`src/rtl/jzjpcc_pkg.sv`:
```
`default_nettype none
// ============================================================================
// Module   : jzjpcc_pkg
// Brief    : Shared types and constants for the jzjpcc memory stage.
// Revision : 1.0
// ============================================================================
package jzjpcc_pkg;

    typedef enum logic [1:0] {
        RD_SRC_ALU = 2'd0,
        RD_SRC_MEM = 2'd1,
        RD_SRC_PC4 = 2'd2,
        RD_SRC_IMM = 2'd3
    } rd_source_t;

    localparam logic [2:0] LOAD_LB  = 3'b000;
    localparam logic [2:0] LOAD_LH  = 3'b001;
    localparam logic [2:0] LOAD_LW  = 3'b010;
    localparam logic [2:0] LOAD_LBU = 3'b100;
    localparam logic [2:0] LOAD_LHU = 3'b101;

    typedef enum logic [0:0] {
        IDLE = 1'b0,
        WAIT = 1'b1
    } mem_state_t;

endpackage
`default_nettype wire

```
`src/rtl/jzjpcc_load_extender.sv`:
```
`default_nettype none
// ============================================================================
// Module   : jzjpcc_load_extender
// Brief    : Selects and sign/zero extends load data from a raw memory word.
// Revision : 1.0
// ============================================================================
module jzjpcc_load_extender
    import jzjpcc_pkg::*;
(
    input  logic [31:0] word,
    input  logic [2:0]  funct3,
    input  logic [1:0]  offset,
    output logic [31:0] data,
    output logic        misaligned
);

    logic [7:0]  w_byte;
    logic [15:0] w_half;

    always_comb begin
        w_byte = word[7:0];
        case (offset)
            2'd0: w_byte = word[7:0];
            2'd1: w_byte = word[15:8];
            2'd2: w_byte = word[23:16];
            2'd3: w_byte = word[31:24];
            default: w_byte = word[7:0];
        endcase
        // Misaligned halves still use the half selected by offset[1].
        w_half = offset[1] ? word[31:16] : word[15:0];
    end

    always_comb begin
        data       = word;
        misaligned = 1'b0;
        case (funct3)
            LOAD_LB:  data = {{24{w_byte[7]}}, w_byte};
            LOAD_LBU: data = {24'd0, w_byte};
            LOAD_LH: begin
                data       = {{16{w_half[15]}}, w_half};
                misaligned = offset[0];
            end
            LOAD_LHU: begin
                data       = {16'd0, w_half};
                misaligned = offset[0];
            end
            LOAD_LW: begin
                data       = word;
                misaligned = |offset;
            end
            default: data = word;
        endcase
    end

endmodule
`default_nettype wire

```
`src/rtl/jzjpcc_memory_stage.sv`:
```
`default_nettype none
// ============================================================================
// Module   : jzjpcc_memory_stage
// Brief    : Memory pipeline stage: req/ack data access, stall, load extension
//            and the memory->writeback pipeline register.
// Revision : 1.0
// ============================================================================
module jzjpcc_memory_stage
    import jzjpcc_pkg::*;
#(
    parameter int MEM_ADDR_W     = 30,
    parameter int TIMEOUT_CYCLES = 16
) (
    input  logic                  clock,
    input  logic                  reset,
    input  logic                  inValid,
    input  logic [31:0]           inAluResult,
    input  logic [4:0]            inRdAddr,
    input  rd_source_t            inRdSource,
    input  logic                  inRdWriteEnable,
    input  logic                  inMemReadEnable,
    input  logic                  inMemWriteEnable,
    input  logic [2:0]            inLoadFunct3,
    input  logic [31:0]           inMemDataToWrite,
    input  logic [3:0]            inMemByteMask,
    output logic                  stall,
    output logic                  memReq,
    output logic                  memWriteEnable,
    output logic [MEM_ADDR_W-1:0] memAddr,
    output logic [31:0]           memWriteData,
    output logic [3:0]            memByteMask,
    input  logic                  memAck,
    input  logic [31:0]           memReadData,
    output logic                  wbValid,
    output logic [4:0]            wbRdAddr,
    output rd_source_t            wbRdSource,
    output logic                  wbRdWriteEnable,
    output logic [31:0]           wbAluResult,
    output logic [31:0]           wbMemData,
    output logic                  wbMisaligned,
    output logic                  wbBusError
);

    localparam int CNT_W = (TIMEOUT_CYCLES > 1) ? $clog2(TIMEOUT_CYCLES) : 1;

    mem_state_t        r_state;
    mem_state_t        w_state_next;
    logic [CNT_W-1:0]  r_count;
    logic              w_access;
    logic              w_is_load;
    logic              w_ack;
    logic              w_timeout;
    logic              w_complete;
    logic [31:0]       w_ext_data;
    logic              w_ext_misaligned;

    assign w_access  = inValid & (inMemReadEnable | inMemWriteEnable);
    // A store wins when both enables are set.
    assign w_is_load = inMemReadEnable & ~inMemWriteEnable;

    assign memReq         = w_access & ~reset & ((r_state == IDLE) | (r_state == WAIT));
    assign memWriteEnable = w_access & inMemWriteEnable;
    assign memAddr        = inAluResult[MEM_ADDR_W+1:2];
    assign memWriteData   = inMemDataToWrite;
    assign memByteMask    = inMemWriteEnable ? inMemByteMask : 4'hF;

    // An ack that arrives without a request is ignored.
    assign w_ack      = memAck & memReq;
    assign w_timeout  = (r_state == WAIT) & (r_count == CNT_W'(TIMEOUT_CYCLES - 1)) & ~w_ack;
    assign stall      = w_access & ~w_ack & ~w_timeout;
    assign w_complete = inValid & (~w_access | w_ack | w_timeout);

    always_ff @(posedge clock) begin
        if (reset) begin
            r_state <= IDLE;
        end else begin
            r_state <= w_state_next;
        end
    end

    always_comb begin
        w_state_next = r_state;
        case (r_state)
            IDLE:    if (w_access & ~w_ack) w_state_next = WAIT;
            WAIT:    if (w_ack | w_timeout) w_state_next = IDLE;
            default: w_state_next = IDLE;
        endcase
    end

    // Held at zero in IDLE so it is clear on every entry to WAIT.
    always_ff @(posedge clock) begin
        if (reset || r_state == IDLE) begin
            r_count <= '0;
        end else begin
            r_count <= r_count + 1'b1;
        end
    end

    jzjpcc_load_extender u_load_extender (
        .word       (memReadData),
        .funct3     (inLoadFunct3),
        .offset     (inAluResult[1:0]),
        .data       (w_ext_data),
        .misaligned (w_ext_misaligned)
    );

    always_ff @(posedge clock) begin
        if (reset) begin
            wbValid         <= 1'b0;
            wbRdAddr        <= '0;
            wbRdSource      <= RD_SRC_ALU;
            wbRdWriteEnable <= 1'b0;
            wbAluResult     <= '0;
            wbMemData       <= '0;
            wbMisaligned    <= 1'b0;
            wbBusError      <= 1'b0;
        end else begin
            wbValid         <= w_complete;
            wbRdAddr        <= inRdAddr;
            wbRdSource      <= inRdSource;
            wbRdWriteEnable <= w_complete & inRdWriteEnable & ~w_timeout;
            wbAluResult     <= inAluResult;
            wbMemData       <= w_is_load ? w_ext_data : 32'd0;
            wbMisaligned    <= w_complete & w_access & w_is_load & w_ext_misaligned;
            wbBusError      <= w_complete & w_timeout;
        end
    end

endmodule
`default_nettype wire

```
`config.mk`:
```
export PLATFORM = asap7
export DESIGN_NAME = jzjpcc_memory_stage
export DESIGN_NICKNAME = d
export VERILOG_FILES = /design/src/rtl/jzjpcc_pkg.sv /design/src/rtl/jzjpcc_load_extender.sv /design/src/rtl/jzjpcc_memory_stage.sv
export SDC_FILE = /design/constraint.sdc
export NUM_CORES = 1
export LEC_CHECK = 0
export ABC_CLOCK_PERIOD_IN_PS = 600
export BUFFER_PORTS_ARGS = -buffer_cell BUFx2_ASAP7_75t_R
export CORE_ASPECT_RATIO = 1.2
export CORE_MARGIN = 1
export CORE_UTILIZATION = 50
export CORNER = WC
export CTS_CLUSTER_SIZE = 16
export DETAILED_ROUTE_END_ITERATION = 7
export PLACE_DENSITY = 0.88
export SLEW_MARGIN = 20
export SYNTH_ARGS = -nofsm -noshare
export SYNTH_HDL_FRONTEND = slang
export SYNTH_SLANG_ARGS = --single-unit
```
`constraint.sdc`:
```
# times in ps, capacitances in fF
create_clock -name clock -period 600 [get_ports clock]
set_clock_uncertainty 15 [all_clocks]
set_input_delay 30 -clock clock [delete_from_list [all_inputs] [get_ports clock]]
set_output_delay 30 -clock clock [all_outputs]
set_load 5 [all_outputs]
```
==> results of run 1 <==
[through the flow]
stage | cells | power, mW
floorplan | 484 | 0.1850
global placement | 666 | 0.1931
detailed placement | 666 | 0.1939
CTS | 801 | 0.3015
global route | 808 | 0.3099
finish | 808 | 0.3028
[cells in the mapped netlist]
| cell type | number |
|---|---|
| BUFx2 | 90 |
| INVx1 | 83 |
| DFFHQNx1 | 80 |
| AND2x2 | 74 |
| AO22x1 | 24 |
| AO21x1 | 22 |
| OA211x2 | 20 |
| AND3x1 | 15 |
| OA21x2 | 15 |
| BUFx6f | 13 |
| AND4x1 | 7 |
| OR3x1 | 7 |
| AO221x1 | 6 |
| NAND2x1 | 5 |
| OR2x2 | 5 |
| AO32x1 | 4 |
| OA31x2 | 4 |
| NOR2x1 | 2 |
| XOR2x2 | 2 |
| AO21x2 | 1 |
| AO32x2 | 1 |
| AOI21x1 | 1 |
| INVx2 | 1 |
| NOR3x1 | 1 |
| OAI21x1 | 1 |
[worst reg2reg max path, stage by stage (launching register included)]
cell	delay [ps]
DFFHQNx1	104
OR3x1	72
OR3x1	58
NAND2x1	31
AND4x1	49
[sequential cells by signal (all words and copies together), names as in the netlist]
name             cells
wbRdSource           2
wbAluResult         32
r_state              1
wbRdAddr             5
wbRdWriteEnable      1
r_count              4
wbBusError           1
wbMisaligned         1
wbValid              1
wbMemData           32
[logic make-up (layout without fill, tap and decap cells)]
| kind of cell | after synthesis | in the layout | synth area share [%] |
|---|---|---|---|
| buffers and inverters | 187 | 425 | 21.04 |
| AND/OR/NAND/NOR | 116 | 116 | 17.88 |
| AO/OA/AOI/OAI | 99 | 99 | 20.13 |
| flip-flops | 80 | 80 | 40.40 |
| XOR/XNOR | 2 | 2 | 0.5556 |
[final cells by class]
| type | instances | area, um2 | share of cell area, % |
|---|---|---|---|
| clock inverters | 3 | 0.2916 | 0.3743 |
| multi-input cells | 217 | 22.26 | 28.58 |
| repair buffers | 325 | 23.69 | 30.41 |
| clock buffers | 13 | 2.114 | 2.714 |
| well taps | 86 | 2.508 | 3.219 |
| inverters | 84 | 3.703 | 4.754 |
| flip-flops and latches | 80 | 23.33 | 29.95 |
[routing by layer]
layer  up-vias  routed length (um)  GRT usage, %
M1        1940                   -             -
M2        2398                 468         21.34
M3         415                 746         22.83
M4         126                 256         5.578
M5          18                  91         4.428
M6           0                   3        0.4000
M7           -                   0             0
[worst paths after layout]
path	startpoint	to	slack, ps
worst max-delay path	r_count[0]$_SDFF_PP0_	stall	136
worst max register to register	r_count[0]$_SDFF_PP0_	wbMisaligned$_SDFF_PP0_	252
worst min-delay path	inAluResult[22]	wbAluResult[22]$_SDFF_PP0_	4
worst min register to register	r_count[2]$_SDFF_PP0_	r_count[2]$_SDFF_PP0_	84
[power breakdown]
part / leakage, nW / internal (mW) / switching, mW / total (mW)
registers: 218 / 0.128 / 0.00175 / 0.130
logic: 721 / 0.0338 / 0.0367 / 0.0712
clock network: 45.7 / 0.0575 / 0.0443 / 0.102
[repair_timing]
item                                    4_1_cts  5_1_grt
resized for setup                             0        0
endpoints found under the hold margin        62        7
endpoints found under the setup margin        0        0
hold buffers                                119        7
==> results.ini, run 1 <==
[synth]
synth-seq-cells=80
syn-instance-count=484
syn_avg_cell_area_um2=0.1193
yosys_warnings=1
synthesis.area_um2=57.74
synth_cell_types=25
synth-seq-area-share_pct=40.40
synth_top_area_share_pct=40.40
yosys-top-cells-area=DFFHQNx1, BUFx2, AND2x2, INVx1, AO22x1
synth_largest_area_cell=DFFHQNx1
synthesis.nets=601

[setup_path]
worstPathRequired_ps=555
cp_max_fo=4
crit_path_start_kind=flip-flop
r2r_cells=4
max_stage_delay_ps=104
cp.depth=5
end_kind=output port
crit_path_top_delay_cell=DFFHQNx1
cpLargestDelayFamily=simple AND/OR/NAND/NOR gates
cpMostUsedCell=OR3x1
critPathKind=flip-flop to output port
cp.arrival_ps=419
critPathBufInv=2
worstPathCellList=OR3x1 -> OR3x1 -> NAND2x1 -> INVx1 -> BUFx2

[placement]
dp_hpwl_um=1075
placed_area_um2=66.31
gp_congestion=0.5809
preCtsSetupSlack_ps=143.4
portBuffers=196

[floorplan]
core-area_um2=113.5
start_util_pct=50.88
die_h_um=13.77
io_pins=261
dieWidth_um=11.81
dieArea_um2=162.6
fp-row-count=43

[timing]
rsz0062_at_grt=false
holdWs_ps=4.135
tns_ps=0
timing.final.max_slew_violations=0
worst_slack_ps=135.7
final.min_clock_period_ps=464.3
final-hold-violation-count=0
fin_crit_sh_pct=77.39
max_slew_margin_pct=33.13
setup_viol=0
tightest_slew_ps=214.0
fmax_mhz=2154

[clock_network]
cts_sinks=80
postCtsSetupRepairBufs=0
cts_buffers=9
cts_htree_levels=3
cts.clk_slew.worst_paths_ps=41
cts_tree=built
cts_root_buf=BUFx4
clock_latency_ps=92
clockBufferDepth=2

[global_routing]
grt_max_degree=50
grt_pass1_wl_um=2317
grt_pass1_vias=4765
track_usage_pct=11.11
overflow=0

[power_and_ir_drop]
p_per_area_mw_per_mm2=3887
peakVddDrop_uv=2861
p_leak_nw=985.0

[finish]
stdcell_area_um2=77.90
layout_common_cells=BUFx2, INVx1, DFFHQNx1
syn_to_final_growth_pct=34.92
nFillCells=501
drive_above_1_share_pct=64.40
antennaDiodeCount=0
layout_commonest_cell=BUFx2
utilization_pct=68.65
layout.nets=834

[route]
antenna_left=0
routed_wl_um=1566
drc=0
via_per_inst=6.061
drt_iter0_drc=156
routed-via-count=4897
wl_per_cell_um=1.938
first_pass_iters=4

[run]
cap_violations=0

[outcome]
run_status=finished clean

[hold_path]
min_path_type=input pin to flip-flop
hold_path_depth=4

Power figures use the tool's default switching activity.
==> inputs of run 2 (changes only) <==
- ABC_CLOCK_PERIOD_IN_PS: 600 -> 470
- CORE_UTILIZATION: 50 -> 46
- PLACE_DENSITY: 0.88 -> 0.82
- clock period: 600 -> 470 ps (I/O delays scaled with it)
==> run 2 against run 1 <==
  * Non-clock buffer count grew 46
  * Sequential power up 27%
  * Critical path depth is the same
  * Global-route usage barely moved
  * Combinational power rose by 34%
  * Cell area increased by 4.3%
  * Sequential share of layout area fell by 1.2 points
  * Worst hold slack lost 0.85 ps
  * Die area increased by 7.3%
  * Critical path type unchanged
  * Largest cell class unchanged
  * Highest routed layer unchanged
==> results.ini, run 2 (same netlist as run 1, synthesis figures left out) <==
[outcome]
run_status=finished clean

[finish]
reg.largest.list=wbAluResult (32), wbMemData (32), wbRdAddr (5)
drive_above_1_share_pct=66.54
antennaDiodeCount=0
syn_to_final_growth_pct=40.76
layout_commonest_cell=BUFx2
layout_common_cells=BUFx2, INVx1, DFFHQNx1
layout.nets=880
nFillCells=553

[timing]
setup_viol=0
tightest_slew_ps=217.8
final-hold-violation-count=0
fmax_mhz=2255
max_slew_margin_pct=31.95
tns_ps=0
rsz0062_at_grt=false
fin_crit_sh_pct=94.37
timing.final.max_slew_violations=0
final.min_clock_period_ps=443.5

[setup_path]
critPathKind=flip-flop to output port
end_kind=output port
worstPathRequired_ps=432
crit_path_start_kind=flip-flop
cp.arrival_ps=405
rr_endpoint=wbMisaligned$_SDFF_PP0_
r2r_cells=5
reg2reg_slack_ps=111
worstReg2RegStart=r_count[0]$_SDFF_PP0_
cp_max_fo=3

[hold_path]
hp-start=inLoadFunct3[2]
hold_path_depth=4
min_path_type=input pin to flip-flop
hold_end=wbMemData[9]$_SDFF_PP0_

[floorplan]
dieArea_um2=174.5
core-area_um2=123.3
io_pins=261
die_h_um=14.27
fp-row-count=45
dieWidth_um=12.23
start_util_pct=46.81

[route]
route.m3.wl_um=825
via_per_inst=5.990
routed_wl_um=1642
wirelength_m2_um=471
route.m4.wl_um=249
routed-via-count=5139
antenna_left=0
wl_per_cell_um=1.914
drc=0
first_pass_iters=4
drt_iter0_drc=107

[clock_network]
cts.clk_slew.worst_paths_ps=43
cts_htree_levels=3
cts_resized=0
cts_sinks=80
cts_buffers=9
cts_root_buf=BUFx4
clockBufferDepth=2
cts_tree=built
clock_latency_ps=94

[power_and_ir_drop]
peakVddDrop_uv=2838
finalPower_mw=0.3795
p_per_area_mw_per_mm2=4670
p_leak_nw=1037

[global_routing]
grt_max_degree=50
overflow=0
grt_pass1_wl_um=2473
track_usage_pct=11.08
grt_pass1_vias=5037

[placement]
gp_congestion=0.5707
portBuffers=196
dp_hpwl_um=1075

[run]
cap_violations=0

-- run 2: worst max-delay path by stage --
stage	start	endpoint	slack, ps	cells past startpoint
after floorplan	r_count[0]$_SDFF_PP0_	wbMisaligned$_SDFF_PP0_	138	4
after global placement	inLoadFunct3[0]	wbMemData[25]$_SDFF_PP0_	72	5
after detailed placement	inLoadFunct3[0]	wbMemData[23]$_SDFF_PP0_	60	5
after CTS	r_count[0]$_SDFF_PP0_	stall	10	5
after global routing	r_count[0]$_SDFF_PP0_	stall	10	5
final	r_count[0]$_SDFF_PP0_	stall	26	5
-- run 2: layout make-up --
cell class,instances,area (um2),area share [%]
clock buffers,11,1.560,1.920
clock inverters,5,0.7436,0.9150
inverters,84,3.703,4.557
multi-input cells,217,22.26,27.40
flip-flops and latches,80,23.33,28.70
well taps,90,2.624,3.229
repair buffers,371,27.05,33.28
-- run 2: report_power, final --
part	internal (mW)	switching, mW
clock network	0.0566	0.0620
logic	0.0464	0.0484
registers	0.163	0.00221
-- run 2: critical path, stage by stage (launching register included) --
cell	delay, ps
DFFHQNx1	98
OR3x1	62
OR3x1	55
NAND2x1	33
INVx1	18
BUFx2	44
-- run 2: metrics by stage --
step                      utilization [%]  area [um2]  setup slack, ps  hold slack [ps]  std cells
after global placement              54.09       66.72            71.89            32.10        674
final                               65.89       81.27            26.48            3.285        858
after floorplan                         -       57.74            138.4            18.13        484
after detailed placement            54.09       66.72            60.24            32.10        674
after global routing                65.89       81.27            9.796           0.2824        858
after CTS                           64.17       79.15            9.760           -17.19        829
-- run 2: metal layers --
| metal | part of all wire [%] | vias up | track usage, % |
|---|---|---|---|
| M2 | 29 | 2515 | 21.09 |
| M5 | 5.5 | 28 | 4.680 |
| M4 | 15 | 131 | 4.395 |
| M6 | 0.24 | 0 | 0.4111 |
| M1 | - | 2032 | - |
| M3 | 50 | 433 | 23.36 |
| M7 | 0 | - | 0 |
-- run 2: timing repair --
action | in CTS | in global routing
hold buffers | 139 | 25
endpoints found under the setup margin | 0 | 1
endpoints found under the hold margin | 78 | 23
setup buffers | 0 | 4
